### src/rtl/imem_pkg.sv
// +--------------------------------------------------------------------+
// | imem_pkg - shared IMem/loader/stall constants and state encoding   |
// | Revision: 1.0                                                      |
// +--------------------------------------------------------------------+
`default_nettype none

package imem_pkg;
    localparam int WORD_W         = 32;
    localparam int BYTES_PER_WORD = 4;

    typedef enum logic [1:0] {
        ST_IDLE  = 2'd0,
        ST_LOAD  = 2'd1,
        ST_WRITE = 2'd2,
        ST_DONE  = 2'd3
    } state_t;
endpackage

`default_nettype wire

### src/rtl/imem_loader_byte_packer.sv
// +--------------------------------------------------------------------+
// | byte_packer - byte counter plus shift register forming 32-bit words|
// | Revision: 1.0                                                      |
// +--------------------------------------------------------------------+
`default_nettype none

module byte_packer
    import imem_pkg::*;
#(
    parameter bit BIG_ENDIAN = 1'b1
) (
    input  logic              clk,
    input  logic              rst_n,
    input  logic              clear,
    input  logic              take,
    input  logic [7:0]        byte_data,
    output logic [WORD_W-1:0] word_next,
    output logic              word_full
);

    localparam int CNT_W = $clog2(BYTES_PER_WORD);

    logic [CNT_W-1:0]  r_cnt;
    logic [WORD_W-1:0] r_word;

    // word_next is the value the register takes on the accepting edge, so the
    // top can capture a completed word on the same edge as its last byte.
    generate
        if (BIG_ENDIAN) begin : g_big
            assign word_next = {r_word[WORD_W-9:0], byte_data};
        end else begin : g_little
            assign word_next = {byte_data, r_word[WORD_W-1:8]};
        end
    endgenerate

    assign word_full = take && (r_cnt == CNT_W'(BYTES_PER_WORD - 1));

    always_ff @(posedge clk or negedge rst_n) begin
        if (!rst_n) begin
            r_cnt  <= '0;
            r_word <= '0;
        end else if (clear) begin
            r_cnt  <= '0;
            r_word <= '0;
        end else if (take) begin
            r_cnt  <= r_cnt + 1'b1;
            r_word <= word_next;
        end
    end

endmodule

`default_nettype wire

### src/rtl/imem_loader.sv
// +--------------------------------------------------------------------+
// | imem_loader - packs host bytes into words and writes them to IMem  |
// | Revision: 1.0                                                      |
// +--------------------------------------------------------------------+
`default_nettype none

module imem_loader
    import imem_pkg::*;
#(
    parameter int ADDR_W     = 8,
    parameter int DEPTH      = 64,
    parameter bit BIG_ENDIAN = 1'b1
) (
    input  logic              clk,
    input  logic              rst_n,
    input  logic              start,
    input  logic              abort,
    input  logic [6:0]        num_words,
    input  logic              byte_valid,
    input  logic [7:0]        byte_data,
    output logic              byte_ready,
    output logic              mem_we,
    output logic [ADDR_W-1:0] mem_addr,
    output logic [WORD_W-1:0] mem_wdata,
    output logic              busy,
    output logic              cpu_hold,
    output logic              done
);

    state_t            r_state;
    state_t            w_state_next;
    logic [6:0]        r_num_words;
    logic [6:0]        r_word_idx;
    logic [ADDR_W-1:0] r_mem_addr;
    logic [WORD_W-1:0] r_mem_wdata;

    logic              w_start_ok;
    logic              w_abort_ok;
    logic              w_take;
    logic              w_clear;
    logic              w_word_full;
    logic              w_last_word;
    logic [6:0]        w_nw_clamped;
    logic [WORD_W-1:0] w_word_next;

    assign w_start_ok   = (r_state == ST_IDLE) && start;
    assign w_abort_ok   = (r_state != ST_IDLE) && abort;
    assign w_take       = (r_state == ST_LOAD) && byte_valid;
    assign w_clear      = w_start_ok || w_abort_ok;
    assign w_last_word  = (r_word_idx == (r_num_words - 7'd1));
    assign w_nw_clamped = (num_words > 7'(DEPTH)) ? 7'(DEPTH) : num_words;

    byte_packer #(
        .BIG_ENDIAN (BIG_ENDIAN)
    ) u_packer (
        .clk       (clk),
        .rst_n     (rst_n),
        .clear     (w_clear),
        .take      (w_take),
        .byte_data (byte_data),
        .word_next (w_word_next),
        .word_full (w_word_full)
    );

    always_ff @(posedge clk or negedge rst_n) begin
        if (!rst_n) begin
            r_state <= ST_IDLE;
        end else begin
            r_state <= w_state_next;
        end
    end

    always_comb begin
        w_state_next = r_state;
        case (r_state)
            ST_IDLE:  if (start) w_state_next = (num_words == 7'd0) ? ST_DONE : ST_LOAD;
            ST_LOAD:  if (w_word_full) w_state_next = ST_WRITE;
            ST_WRITE: w_state_next = w_last_word ? ST_DONE : ST_LOAD;
            ST_DONE:  w_state_next = ST_IDLE;
            default:  w_state_next = ST_IDLE;
        endcase
        // Abort overrides everything, including a word completing this cycle.
        if (w_abort_ok) begin
            w_state_next = ST_IDLE;
        end
    end

    always_ff @(posedge clk or negedge rst_n) begin
        if (!rst_n) begin
            r_num_words <= '0;
            r_word_idx  <= '0;
            r_mem_addr  <= '0;
            r_mem_wdata <= '0;
        end else begin
            if (w_start_ok) begin
                r_num_words <= w_nw_clamped;
                r_word_idx  <= '0;
            end
            if (w_word_full && !w_abort_ok) begin
                r_mem_addr  <= ADDR_W'({r_word_idx, 2'b00});
                r_mem_wdata <= w_word_next;
            end
            if (r_state == ST_WRITE) begin
                r_word_idx <= r_word_idx + 7'd1;
            end
        end
    end

    assign byte_ready = (r_state == ST_LOAD);
    assign mem_we     = (r_state == ST_WRITE);
    assign mem_addr   = r_mem_addr;
    assign mem_wdata  = r_mem_wdata;
    assign busy       = (r_state != ST_IDLE);
    assign cpu_hold   = busy;
    assign done       = (r_state == ST_DONE);

endmodule

`default_nettype wire

### config.mk
export PLATFORM = ihp-sg13g2
export DESIGN_NAME = imem_loader
export DESIGN_NICKNAME = d
export VERILOG_FILES = /design/src/rtl/imem_pkg.sv /design/src/rtl/imem_loader_byte_packer.sv /design/src/rtl/imem_loader.sv
export SDC_FILE = /design/constraint.sdc
export NUM_CORES = 1
export LEC_CHECK = 0
export ABC_AREA = 1
export BUFFER_PORTS_ARGS = -buffer_cell sg13g2_buf_2
export CORE_AREA = 24 24 133 136
export DETAILED_ROUTE_END_ITERATION = 12
export DIE_AREA = 0 0 157 160
export GPL_ROUTABILITY_DRIVEN = 0
export PLACE_DENSITY = 0.86
export SKIP_LAST_GASP = 1
export SLEW_MARGIN = 20
export SYNTH_ARGS = -nofsm -noshare
export SYNTH_HDL_FRONTEND = slang
export SYNTH_SLANG_ARGS = --single-unit
export TNS_END_PERCENT = 30
### constraint.sdc
create_clock -name clk -period 1.7 [get_ports clk]
set_clock_uncertainty 0.15 [all_clocks]
set_input_delay 0 -clock clk [delete_from_list [all_inputs] [get_ports clk]]
set_output_delay 0 -clock clk [all_outputs]
set_load 0.02 [all_outputs]
# After elaboration in Yosys (flattened, before gate mapping)
# Cells that the tools add are included.
dict set report totals {
  ff_bits 80
  input_bits 20
  elab_cells 44
}
dict set report op_classes {
  add_sub_neg 3
  magnitude_cmp 1
  n_eq_ne 7
  mux 13
  reduce_logical 13
}
# op n
set op_table {}
lappend op_table {{$mux W24} 2}
lappend op_table {{$mux W7} 3}
lappend op_table {{$mux W2} 7}
lappend op_table {{$pmux W2 S4} 1}
lappend op_table {{$add A7 B1 Y7 const B} 1}
lappend op_table {{$eq A7 B7 Y1} 1}
lappend op_table {{$gt A7 B7 Y1 const B} 1}
lappend op_table {{$logic_not A7 Y1} 1}
lappend op_table {{$sub A7 B1 Y7 const B} 1}
lappend op_table {{$eq A2 B2 Y1 const B} 3}
lappend op_table {{$reduce_bool A2 Y1} 3}
lappend op_table {{$logic_and A1 B1 Y1} 5}
lappend op_table {{$ne A3 B1 Y1 const B} 1}
lappend op_table {{$ne A3 B3 Y1 const B} 1}
lappend op_table {{$add A2 B1 Y2 const B} 1}
lappend op_table {{$eq A2 B1 Y1 const B} 1}
lappend op_table {{$logic_not A2 Y1} 1}
lappend op_table {{$reduce_and A2 Y1} 1}
lappend op_table {{$logic_not A1 Y1} 1}
lappend op_table {{$logic_or A1 B1 Y1} 1}

# Depth between registers and ports, before layout
# Gate-level depths: netlist of run 1.
dict set report logic_depth {
  depth_word 6
  mapped_depth 10
}

# Cells and area by module
# Synthesis of run 1 repeated with hierarchy kept, for this count alone.
dict set report unflattened {
  cells_unflattened 335
  hier_area_um2 6377.6
}
# module n_inst cells_each area_each_um2
set modules_own_cells {}
lappend modules_own_cells {imem_loader 1 221 4399.9}
lappend modules_own_cells {byte_packer 1 114 1977.7}

# Worst setup path before layout of run 1
# No wires, ideal clock.
dict set report synth_path {
  kind {register to register}
  startpoint {register r_state[0]}
  endpoint {register r_mem_addr[4] (netlist: mem_addr[4])}
  setup_time_ns 0.127
  arrival_ns 0.985
  path_slack_ns 0.438
  stages_incl_launch_ff 11
  synth_period_minus_slack_ns 1.262
  cell_sequence {dfrbpq_1 -> inv_4 -> nor2_2 -> nand2_2 -> nor2_2 -> and2_1 -> nand2b_2 -> buf_4 -> buf_16 -> buf_8 -> o21ai_1}
}
dict set report synth_between {
  elab_chain_cells 4
  word_cells_on_any_way 7
}
# item line
set synth_rtl {}
lappend synth_rtl {{start, declared} imem_loader.sv:30} ;# state_t r_state;
lappend synth_rtl {{start signal, assigned} imem_loader.sv:69} ;# r_state <= w_state_next;
lappend synth_rtl {{$eq A2 B1 Y1} n/a}
lappend synth_rtl {{named net byte_ready} imem_loader.sv:21} ;# output logic byte_ready,
lappend synth_rtl {{$logic_and A1 B1 Y1} imem_loader.sv:48} ;# assign w_take = (r_state == ST_LOAD) && byte_valid;
lappend synth_rtl {{$logic_and A1 B1 Y1} imem_loader_byte_packer.sv:36} ;# assign word_full = take && (r_cnt == CNT_W'(BYTES_PER_WORD - 1));
lappend synth_rtl {{$logic_and A1 B1 Y1} imem_loader.sv:99} ;# if (w_word_full && !w_abort_ok) begin
lappend synth_rtl {{end signal, assigned} imem_loader.sv:100} ;# r_mem_addr <= ADDR_W'({r_word_idx, 2'b00});
lappend synth_rtl {{end, declared} imem_loader.sv:34} ;# logic [ADDR_W-1:0] r_mem_addr;
# The timed path passes the listed nets, and every way through them passes these cells.
# A chain may end at the register's enable or synchronous reset.

# Worst setup path in the final report of run 1
dict set report layout_path {
  startpoint {register r_state[1]}
  endpoint {register r_num_words[2]}
}
dict set report layout_between {
  elab_chain_cells 2
}
# item line
set layout_rtl {}
lappend layout_rtl {{$logic_not A2 Y1} imem_loader.sv:46} ;# assign w_start_ok = (r_state == ST_IDLE) && start;
lappend layout_rtl {{$logic_and A1 B1 Y1} imem_loader.sv:46}
lappend layout_rtl {{end signal, assigned} imem_loader.sv:96} ;# r_num_words <= w_nw_clamped;
lappend layout_rtl {{end, declared} imem_loader.sv:32} ;# logic [6:0] r_num_words;
# Every way passes these cells.

==> impl_summary.txt, run 1 <==
----------------------------------------------------
[Floorplanning]
  Number of core rows ... 28
  DIE HEIGHT ... 160 um
  Number of placed I/O pins ... 65
  Die Width ... roughly 160 um
  Initial core utilization ... between 50% and 60%
  Tap Count ... 0
  Floorplan core area ... ~0.012 mm2
  DIE AREA ... 0.0251 mm2

[Worst setup path]
  Maximum net fanout on the critical path ... 7
  Number of cells traversed by the worst register-to-register path ... 8
  Arrival time of data at the critical path endpoint ... about 1.6 ns
  Type of element capturing the critical path ... register
  Classification of the worst setup path ... register to register
  WP data required ... roughly 1.7 ns
  Startpoint Class ... register

[Route]
  Violation count after the first detailed-routing iteration ... ~220
  Via density ... just under 6
  Total number of vias ... 2,946
  Number of detailed-routing iterations run before antenna repair ... 4
  Sum of routed wire length over all layers ... between 10 and 15 mm
  Final antenna-violating net count ... 0
  Routed wl Metal3 ... 5.26 mm
  DR WL/cell ... ~25 um
  Remaining DRCs ... 0
  Metal2 wire length ... between 6 and 7 mm
  Metal4 Wirelength ... ~450 um

[GRT]
  Number of antenna violations at the first check in global routing ... 0
  Maximum number of pins on one net before global-route repair ... 17
  Number of global-route vias before repair ... 3,104
  GRT Resource Usage Total ... 7.06%
  Remaining Overflow, GRT ... 0
  First-pass GRT wire length ... 20.0 mm

[Logic synthesis]
  Synthesized netlist cell count ... 367
  Synth warnings ... 1
  Fraction of the yosys area taken by sequential cells ... between 60% and 70%
  Number of flip-flops and latches in the synthesized netlist ... 80
  Unique cell type count in the Yosys netlist ... 25
  Mean instance size in the synthesized netlist ... ~17 um2
  Synthesized area ... roughly 0.0064 mm2

[STA]
  Slew at the pin closest to its max-slew limit ... 0.271 ns
  Setup violation total in the final timing report ... 0
  Final hold slack ... around 0.094 ns
  Total count of max-transition violations in the final report ... 0
  Final clock period utilization by the worst path ... a little over nine tenths
  Final sum of negative setup slack ... 0 ns
  Maximum frequency from static timing analysis ... ~630 MHz
  Min cycle time layout ... 1.60 ns
  Max-fanout violation count ... 1
  Unrepaired setup endpoints after global routing ... true
  Final count of hold timing violations ... 0
  Headroom to the max-slew limit ... between 80% and 90%

[Finish]
  Core utilization of the finished layout ... 68.6%
  Top library cells by usage in the layout, fill and taps aside ... 80 x sg13g2_dfrbpq_1, 70 x sg13g2_o21ai_1, 65 x sg13g2_buf_2
  Leading cell type in the layout, fill and taps excluded ... sg13g2_dfrbpq_1
  Net count of the finished layout ... roughly 520
  Number of non-filler instances in the completed layout ... about 500
  Fraction of final layout cells with drive strength greater than 1 ... ~19%
  N_diodes ... 0
  Area grow syn2layout ... 23.9%

[Clocking]
  TritonCTS Sinks ... 80
  CTS Buffer Depth ... 2
  CTS Buf Count ... 17
  Total number of H-tree levels ... 4
  Worst-path clk slew ... ~0.03 ns
  Clock tree root buffer cell ... sg13g2_buf_4
  TritonCTS clock tree ... done
  Clock insertion delay at the later pin of the skew report ... ~0.33 ns

[Worst hold path]
  Worst hold-check path type ... input pin to register
  Hold path depth ... 4

[Power and ir drop]
  Relative contribution of sequential cells to total power ... 57.9%
  Worst voltage drop across the vdd grid ... between 7000 and 8000 uV
  Internal Power ... between 4000 and 5000 uW
  Overall power after layout ... 5790 uW
  Total leakage power ... 0.288 uW
  Clock power share ... roughly a fifth
  Power Dens Cells ... approximately 730 mW/mm2
  Fraction of power spent switching nets ... between 20 and 25%
  Share of power burned in combinational logic ... around 22%
  Sw power ... around 1400 uW

[Placed design]
  Post-placement cell count ... between 400 and 500
  Count of buffers inserted at the top-level ports ... 62
  Half-perimeter wire length of the detailed placement result ... approximately 9.0 mm

[Run]
  Max-cap violations ... 0

[Status]
  Failing checks ... max-fanout violations
  Result of the run ... finished with violations

----------------------------------------------------
Yosys cell counts:
master	instances	share of area (%)
sg13g2_nor2_1	18	2.0
sg13g2_nor4_1	1	0.17
sg13g2_nor3_1	6	0.85
sg13g2_nor2_2	5	0.85
sg13g2_nor3_2	1	0.26
sg13g2_dfrbpq_1	80	61
sg13g2_a21oi_1	33	4.7
sg13g2_nand2b_2	1	0.23
sg13g2_and2_1	2	0.28
sg13g2_nand2_1	57	6.5
sg13g2_tielo	1	0.11
sg13g2_nand4_1	2	0.34
sg13g2_buf_1	8	0.91
sg13g2_buf_8	2	0.74
sg13g2_xnor2_1	5	1.1
sg13g2_inv_1	52	4.4
sg13g2_nand3_1	3	0.43
sg13g2_nand2_2	1	0.17
sg13g2_buf_4	1	0.23
sg13g2_nor2b_1	2	0.28
sg13g2_mux2_1	8	2.3
sg13g2_buf_2	6	0.85
sg13g2_o21ai_1	70	9.9
sg13g2_buf_16	1	0.71
sg13g2_inv_4	1	0.17
state kept, by name, summed over array words and instances, names as in the netlist:
signal	flops
u_packer.r_cnt	2
u_packer.r_word	24
mem_addr	6
r_word_idx	7
r_num_words	7
mem_wdata	32
r_state	2
path summary, 6_finish.rpt:
| check | start | endpoint | slack, ns |
|---|---|---|---|
| max | r_state[1] | r_num_words[2] | 0.10 |
| min | byte_data[1] | u_packer.r_word[1] | 0.09 |
| max reg2reg | r_state[1] | r_num_words[2] | 0.10 |
| min reg2reg | mem_wdata[19] | mem_wdata[19] | 0.14 |
| max in group asynchronous | rst_n | mem_wdata[16] | 0.69 |
| min in group asynchronous | rst_n | r_num_words[3] | 0.13 |
power groups by stage:
stage | Clock, uW | Sequential [uW] | Combinational (uW)
floorplan | 0 | 3390 | 725
global placement | 0 | 3350 | 1110
detailed placement | 0 | 3370 | 1150
CTS | 1170 | 3350 | 1240
global route | 1250 | 3390 | 1420
finish | 1160 | 3350 | 1280
metal layers:
metal,up-vias,track usage (%),part of all wire [%]
Metal5,-,0,0
Metal4,0,0.372,3.6
Metal3,76,10.8,42
Metal2,1348,17.8,54
Metal1,1522,-,-
metrics by stage:
step / setup slack (ns) / instance area [um2]
2_1_floorplan: 0.438 / 6390
3_3_place_gp: 0.379 / 7060
3_5_place_dp: 0.239 / 7060
4_1_cts: 0.0861 / 7910
5_1_grt: -0.0176 / 7910
6_report: 0.101 / 7910
final cells by class:
cell class	count	area, um2
sequential	80	3920
fill	513	3620
multi-input combinational	215	1940
timing repair buffer	134	1340
clock buffer	17	392
inverter	53	298
tie	2	14.5
critical path, cell delays in order (launching register included):
cell	delay, ns
sg13g2_dfrbpq_1	0.21
sg13g2_nor2_1	0.14
sg13g2_inv_1	0.10
sg13g2_nor2_2	0.11
sg13g2_inv_2	0.08
sg13g2_nor2_2	0.13
sg13g2_nand2_1	0.08
sg13g2_dlygate4sd3_1	0.39
sg13g2_o21ai_1	0.06
logic make-up (layout without fill, tap and decap cells):
family,after synthesis,in the layout,share of synthesized area (%)
AOI/OAI and AO/OA,103,103,14.6
xor gates and xnor gates,5,5,1.14
buffers and inverters,71,204,8.04
DFF,80,80,61.4
muxes,8,8,2.27
other,1,2,0.114
and+or+nand+nor,99,99,12.4
timing repair:
item / CTS / global route
setup buffers: 0 / 0
hold endpoints to repair: 53 / 0
setup endpoints to repair: 0 / 8
hold buffers: 28 / 0
gates resized for setup: 0 / 2
Power figures use the tool's default switching activity.
==> run 2, diff against run 1 <==
- CORE_AREA: 24 24 133 136 -> 24 24 150 153
- DIE_AREA: 0 0 157 160 -> 0 0 174 177
- PLACE_DENSITY: 0.86 -> 0.68
- clock period: 1.7 -> 1.8 ns (I/O delays scaled with it)
==> run 2 against run 1 <==
Clock-buffer cell count unchanged. Non-clock buffer count decreased by 8. Hold slack got worse by 0.014 ns. The flow still finishes with violations (max-fanout violations). Final area decreased by 0.89%. Sequential share of layout area increased by 0.45 points. Via count decreased by 7.0%. Register-to-register slack improved by 0.06 ns. Maximum frequency decreased by 2.2%. Critical path depth unchanged. Combinational power decreased by 10%.
==> impl_summary.txt, run 2 (synthesis gave the netlist of run 1 again) <==
----------------------------------------------------
[Status]
  Result of the run ... finished with violations
  Failing checks ... max-fanout violations

[STA]
  Min cycle time layout ... 1.64 ns (+0.0364 ns)
  Unrepaired setup endpoints after global routing ... false
  Maximum frequency from static timing analysis ... 611 MHz (-2.2%)
  Headroom to the max-slew limit ... 90.7% (+1.5 points)
  Setup violation total in the final timing report ... 0 (unchanged)
  Final count of hold timing violations ... 0 (unchanged)
  Final clock period utilization by the worst path ... 90.9% (-3.2 points)
  Total count of max-transition violations in the final report ... 0 (unchanged)
  Max-fanout violation count ... 1 (unchanged)
  Final sum of negative setup slack ... 0 ns (unchanged)
  Slew at the pin closest to its max-slew limit ... 0.234 ns (-0.0367 ns)
  Final hold slack ... 0.0802 ns (-0.0143 ns)

[Worst setup path]
  Number of cells traversed by the worst register-to-register path ... 8 (unchanged)
  Classification of the worst setup path ... register to register
  Type of element capturing the critical path ... register
  Startpoint Class ... register
  Arrival time of data at the critical path endpoint ... 1.69 ns (+0.06 ns)
  WP data required ... 1.85 ns (+0.12 ns)
  Maximum net fanout on the critical path ... 7 (unchanged)

[Clocking]
  Count of cells resized by post-cts repair ... 0 (unchanged)
  TritonCTS Sinks ... 80 (unchanged)
  Clock insertion delay at the later pin of the skew report ... 0.33 ns (about the same)
  Worst-path clk slew ... 0.03 ns (about the same)
  Total number of H-tree levels ... 4 (unchanged)
  TritonCTS clock tree ... done
  Clock tree root buffer cell ... sg13g2_buf_4
  CTS Buf Count ... 17 (unchanged)
  CTS Buffer Depth ... 2 (unchanged)

[Power and ir drop]
  Total leakage power ... 0.534 uW (+85%)
  Power Dens Cells ... 689 mW/mm2 (-5.9%)
  Worst voltage drop across the vdd grid ... 5770 uV (-21%)
  Overall power after layout ... 5400 uW (-6.7%)

[Floorplanning]
  DIE AREA ... 0.0308 mm2 (+23%)
  DIE HEIGHT ... 177 um (+11%)
  Number of core rows ... 33 (+18%)
  Floorplan core area ... 0.0157 mm2 (+36%)
  Die Width ... 174 um (+11%)
  Tap Count ... 0 (unchanged)
  Initial core utilization ... 40.7% (-15 points)
  Number of placed I/O pins ... 65 (unchanged)

[GRT]
  Remaining Overflow, GRT ... 0 (unchanged)
  Number of global-route vias before repair ... 2,896 (-6.7%)
  GRT Resource Usage Total ... 5.40% (-1.7 points)
  First-pass GRT wire length ... 18.6 mm (-7.2%)
  Maximum number of pins on one net before global-route repair ... 17 (unchanged)
  Number of antenna violations at the first check in global routing ... 0 (unchanged)

[Worst hold path]
  Worst hold-check path type ... input pin to register
  Hold path depth ... 4 (unchanged)

[Route]
  Sum of routed wire length over all layers ... 11.7 mm (-6.7%)
  Total number of vias ... 2,741 (-7.0%)
  Via density ... 5.56 (-5.4%)
  Remaining DRCs ... 0 (unchanged)
  DR WL/cell ... 23.7 um (-5.2%)
  Final antenna-violating net count ... 0 (unchanged)
  Violation count after the first detailed-routing iteration ... 118 (-45%)
  Number of detailed-routing iterations run before antenna repair ... 4 (unchanged)

[Finish]
  Net count of the finished layout ... 515 (-1.5%)
  Filler Cells Inserted ... 905 (+76%)
  Max reg flops ... 32 (unchanged)
  Multi-input combinational cell area ... 0.00194 mm2 (unchanged)
  Core utilization of the finished layout ... 50.0% (-19 points)
  Storage element area ... 0.00392 mm2 (unchanged)
  N_diodes ... 0 (unchanged)
  Area grow syn2layout ... 22.8%
  Top library cells by usage in the layout, fill and taps aside ... 80 x sg13g2_dfrbpq_1, 70 x sg13g2_o21ai_1, 65 x sg13g2_buf_2
  Leading cell type in the layout, fill and taps excluded ... sg13g2_dfrbpq_1
  Fraction of final layout cells with drive strength greater than 1 ... 18.5% (-0.10 points)

[Run]
  Max-cap violations ... 0 (unchanged)

[Placed design]
  Count of buffers inserted at the top-level ports ... 62 (unchanged)
  Half-perimeter wire length of the detailed placement result ... 8.96 mm (-0.35%)

----------------------------------------------------
[run 2: cell types whose count changed in the layout (fill, tap and decap cells not counted)]
cell | before | now
sg13g2_dlygate4sd3_1 | 28 | 27
sg13g2_buf_1 | 41 | 34
sg13g2_inv_2 | 2 | 0
sg13g2_inv_1 | 50 | 52
[run 2: area by class of cell]
cell class	count	share of cell area [%]
tie	2	0.185
timing repair buffer	126	16.3
inverter	53	3.75
sequential	80	50.0
clock buffer	17	5.00
multi-input combinational	215	24.8
[run 2: stage by stage]
step                worst slack, ns  std cells  cell area [um2]
global route                 0.0326        493             7840
finish                        0.164        493             7840
floorplan                     0.538        368             6390
global placement              0.380        449             7010
detailed placement            0.274        449             7010
CTS                           0.200        493             7840
[run 2: layer usage]
layer   wire length [um]  vias up  GRT usage [%]
Metal5                 0        -              0
Metal4               301        0          0.277
Metal3              5340       42           8.99
Metal2              6020     1195           12.8
Metal1                 -     1504              -
[run 2: path summary, 6_finish.rpt]
| check | from | slack (ns) | to |
|---|---|---|---|
| min in group asynchronous | rst_n | 0.10 | u_packer.r_word[8] |
| max | r_state[0] | 0.16 | r_num_words[1] |
| max reg2reg | r_state[0] | 0.16 | r_num_words[1] |
| min reg2reg | mem_wdata[21] | 0.14 | mem_wdata[21] |
| min | byte_data[6] | 0.08 | u_packer.r_word[6] |
| max in group asynchronous | rst_n | 0.84 | mem_wdata[24] |
[run 2: power by group]
part	switching [uW]	internal [uW]
Combinational	704	450
Clock	428	669
Sequential	156	3000
[run 2: timing repair]
item | 4_1_cts | 5_1_grt
hold endpoints to repair | 61 | 0
setup buffers | 0 | 0
endpoints found under the setup margin | 0 | 0
hold buffers | 27 | 0
[run 2: worst max-delay path, stage by stage, from the launching register on]
cell	delay (ns)
sg13g2_dfrbpq_1	0.21
sg13g2_nor2_1	0.15
sg13g2_inv_1	0.11
sg13g2_nor2_2	0.10
sg13g2_inv_1	0.12
sg13g2_nor2_2	0.14
sg13g2_nand2_1	0.09
sg13g2_dlygate4sd3_1	0.40
sg13g2_o21ai_1	0.04
==> run 3, diff against run 2 <==
- REMOVE_ABC_BUFFERS: default -> 1
==> run 3 against run 2 <==
The flow still finishes with violations (max-fanout violations). Sequential power hardly changed. Hold slack better by 0.0077 ns. Global-route usage is 0.34 points lower. Via count is 0.80% higher. Critical path type unchanged. Final cell count is 0.61% higher. First-iteration DRC count is 31% lower.
==> impl_summary.txt, run 3 (synthesis gave the netlist of run 1 again) <==
----------------------------------------------------
[Status]
  Result of the run ... finished with violations
  Failing checks ... max-fanout violations

[Worst setup path]
  RR Startpoint ... r_state[1]
  Stage delay of the slowest cell on the critical path ... 0.40 ns (about the same)
  WP data required ... 1.85 ns (about the same)
  Number of cells traversed by the worst register-to-register path ... 8 (unchanged)
  Startpoint Class ... register
  Slack of the worst reg-to-reg path ... 0.23 ns (+0.06 ns)
  Type of element capturing the critical path ... register
  Critical-path cell with the highest stage delay ... sg13g2_dlygate4sd3_1
  Capture point of the worst reg-to-reg path ... r_num_words[2]
  Classification of the worst setup path ... register to register
  Arrival time of data at the critical path endpoint ... 1.62 ns (-0.07 ns)
  Worst path cell trace ... nor2_1 > inv_1 > nor2_2 > inv_1 > nor2_2 > nand2_1 > dlygate4sd3_1 > o21ai_1
  Maximum net fanout on the critical path ... 7 (unchanged)

[GRT]
  Number of antenna violations at the first check in global routing ... 0 (unchanged)
  GRT Resource Usage Total ... 5.06% (-0.34 points)
  First-pass GRT wire length ... 18.0 mm (-3.1%)
  Maximum number of pins on one net before global-route repair ... 17 (unchanged)
  Number of global-route vias before repair ... 2,852 (-1.5%)
  Remaining Overflow, GRT ... 0 (unchanged)

[Floorplanning]
  DIE HEIGHT ... 177 um (unchanged)
  Tap Count ... 0 (unchanged)
  Floorplan core area ... 0.0157 mm2 (unchanged)
  DIE AREA ... 0.0308 mm2 (unchanged)
  Number of core rows ... 33 (unchanged)
  Number of placed I/O pins ... 65 (unchanged)
  Initial core utilization ... 40.7% (unchanged)
  Die Width ... 174 um (unchanged)

[Clocking]
  Worst-path clk slew ... 0.03 ns (about the same)
  Total number of H-tree levels ... 4 (unchanged)
  Clock insertion delay at the later pin of the skew report ... 0.33 ns (about the same)
  CTS Buffer Depth ... 2 (unchanged)
  TritonCTS clock tree ... done
  TritonCTS Sinks ... 80 (unchanged)
  Clock tree root buffer cell ... sg13g2_buf_4
  CTS Buf Count ... 17 (unchanged)

[STA]
  Slew at the pin closest to its max-slew limit ... 0.228 ns (-0.00598 ns)
  Headroom to the max-slew limit ... 90.9% (+0.24 points)
  Unrepaired setup endpoints after global routing ... false
  Max-fanout violation count ... 1 (unchanged)
  Total count of max-transition violations in the final report ... 0 (unchanged)
  Final hold slack ... 0.0879 ns (+0.00771 ns)
  Final sum of negative setup slack ... 0 ns (unchanged)
  Worst Slack Setup Final ... 0.227 ns (+0.0628 ns)
  Maximum frequency from static timing analysis ... 636 MHz (+4.0%)
  Min cycle time layout ... 1.57 ns (-0.0628 ns)
  Final clock period utilization by the worst path ... 87.4% (-3.5 points)
  Setup violation total in the final timing report ... 0 (unchanged)
  Final count of hold timing violations ... 0 (unchanged)

[Route]
  Total number of vias ... 2,763 (+0.80%)
  DR WL/cell ... 22.3 um (-5.7%)
  Sum of routed wire length over all layers ... 11.1 mm (-5.1%)
  Metal2 wire length ... 5.92 mm (-1.7%)
  Final antenna-violating net count ... 0 (unchanged)
  Remaining DRCs ... 0 (unchanged)
  Via density ... 5.57 (+0.19%)
  Routed wl Metal3 ... 5.09 mm (-4.7%)
  Violation count after the first detailed-routing iteration ... 82 (-31%)
  Metal4 Wirelength ... 61 um (-80%)
  Number of detailed-routing iterations run before antenna repair ... 4 (unchanged)

[Finish]
  Top library cells by usage in the layout, fill and taps aside ... 80 x sg13g2_dfrbpq_1, 70 x sg13g2_o21ai_1, 63 x sg13g2_buf_2
  Leading cell type in the layout, fill and taps excluded ... sg13g2_dfrbpq_1
  N_diodes ... 0 (unchanged)
  Net count of the finished layout ... 518 (+0.58%)
  Fraction of final layout cells with drive strength greater than 1 ... 17.9% (-0.51 points)
  Area grow syn2layout ... 23.0%
  Max reg flops ... 32 (unchanged)
  Core utilization of the finished layout ... 50.0% (+0.058 points)

[Power and ir drop]
  Power Dens Cells ... 682 mW/mm2 (-1.1%)
  Total leakage power ... 0.533 uW (-0.16%)
  Worst voltage drop across the vdd grid ... 8190 uV (+42%)

[Worst hold path]
  Worst min-delay path startpoint ... byte_data[5]
  Hold path depth ... 4 (unchanged)
  Worst hold-check path type ... input pin to register
  End point of the most critical hold path ... u_packer.r_word[5]

[Placed design]
  DP Worst Slack ... 0.272 ns (-0.00218 ns)
  Count of buffers inserted at the top-level ports ... 62 (unchanged)
  Half-perimeter wire length of the detailed placement result ... 8.69 mm (-3.0%)

[Run]
  Max-cap violations ... 0 (unchanged)

----------------------------------------------------
-- run 3: cell types whose count changed in the layout (fill, tap and decap cells not counted), sizes merged --
cell         previous run  this run
dlygate4sd3            27        26
buf                   116       120
-- run 3: per-stage QoR --
| stage | std cells | cell area [um2] | total power (uW) |
|---|---|---|---|
| final | 496 | 7850 | 5350 |
| after global routing | 496 | 7850 | 5630 |
| after CTS | 496 | 7850 | 5390 |
| after detailed placement | 453 | 7030 | 4250 |
| after global placement | 453 | 7030 | 4220 |
| after floorplan | 350 | 6170 | 3850 |
-- run 3: worst max-delay path by stage --
stage	cells past startpoint	slack [ns]	end	from
after global placement	9	0.39	mem_wdata[28]	r_state[0]
after floorplan	7	0.13	mem_wdata[24]	r_state[0]
final	8	0.23	r_num_words[2]	r_state[1]
after detailed placement	9	0.27	mem_wdata[15]	r_state[0]
after CTS	8	0.24	r_num_words[4]	r_state[0]
after global routing	8	0.07	r_num_words[4]	r_state[1]
-- run 3: power by group --
group          switching (uW)  internal, uW  total [uW]
Clock                     423           668        1090
Combinational             681           437        1120
Sequential                144          3000        3140
Total                    1250          4100        5350
-- run 3: per-layer routing --
metal | track usage, % | vias to the layer above | share of wire [%]
Metal1 | - | 1520 | -
Metal4 | 0 | 0 | 0.55
Metal2 | 12.2 | 1220 | 53
Metal3 | 8.48 | 23 | 46
Metal5 | 0 | - | 0
-- run 3: what timing repair did --
| action | CTS | global route |
|---|---|---|
| setup buffers | 0 | 0 |
| gates resized for setup | 0 | 0 |
| hold buffers | 26 | 0 |
| endpoints found under the hold margin | 45 | 0 |
-- run 3: area by class of cell --
cell class,instances,area [um2]
Fill cell,919,7840
Sequential cell,80,3920
Multi-Input combinational cell,215,1940
Timing Repair Buffer,129,1290
Clock buffer,17,392
Inverter,53,294
Tie cell,2,14.5
-- run 3: critical path, delay by kind of cell, from the launching register on --
| family | cells | cell delay (ns) |
|---|---|---|
| and+or+nand+nor | 4 | 0.44 |
| buffers and inverters | 3 | 0.61 |
| DFF | 1 | 0.20 |
| AOI/OAI and AO/OA | 1 | 0.04 |
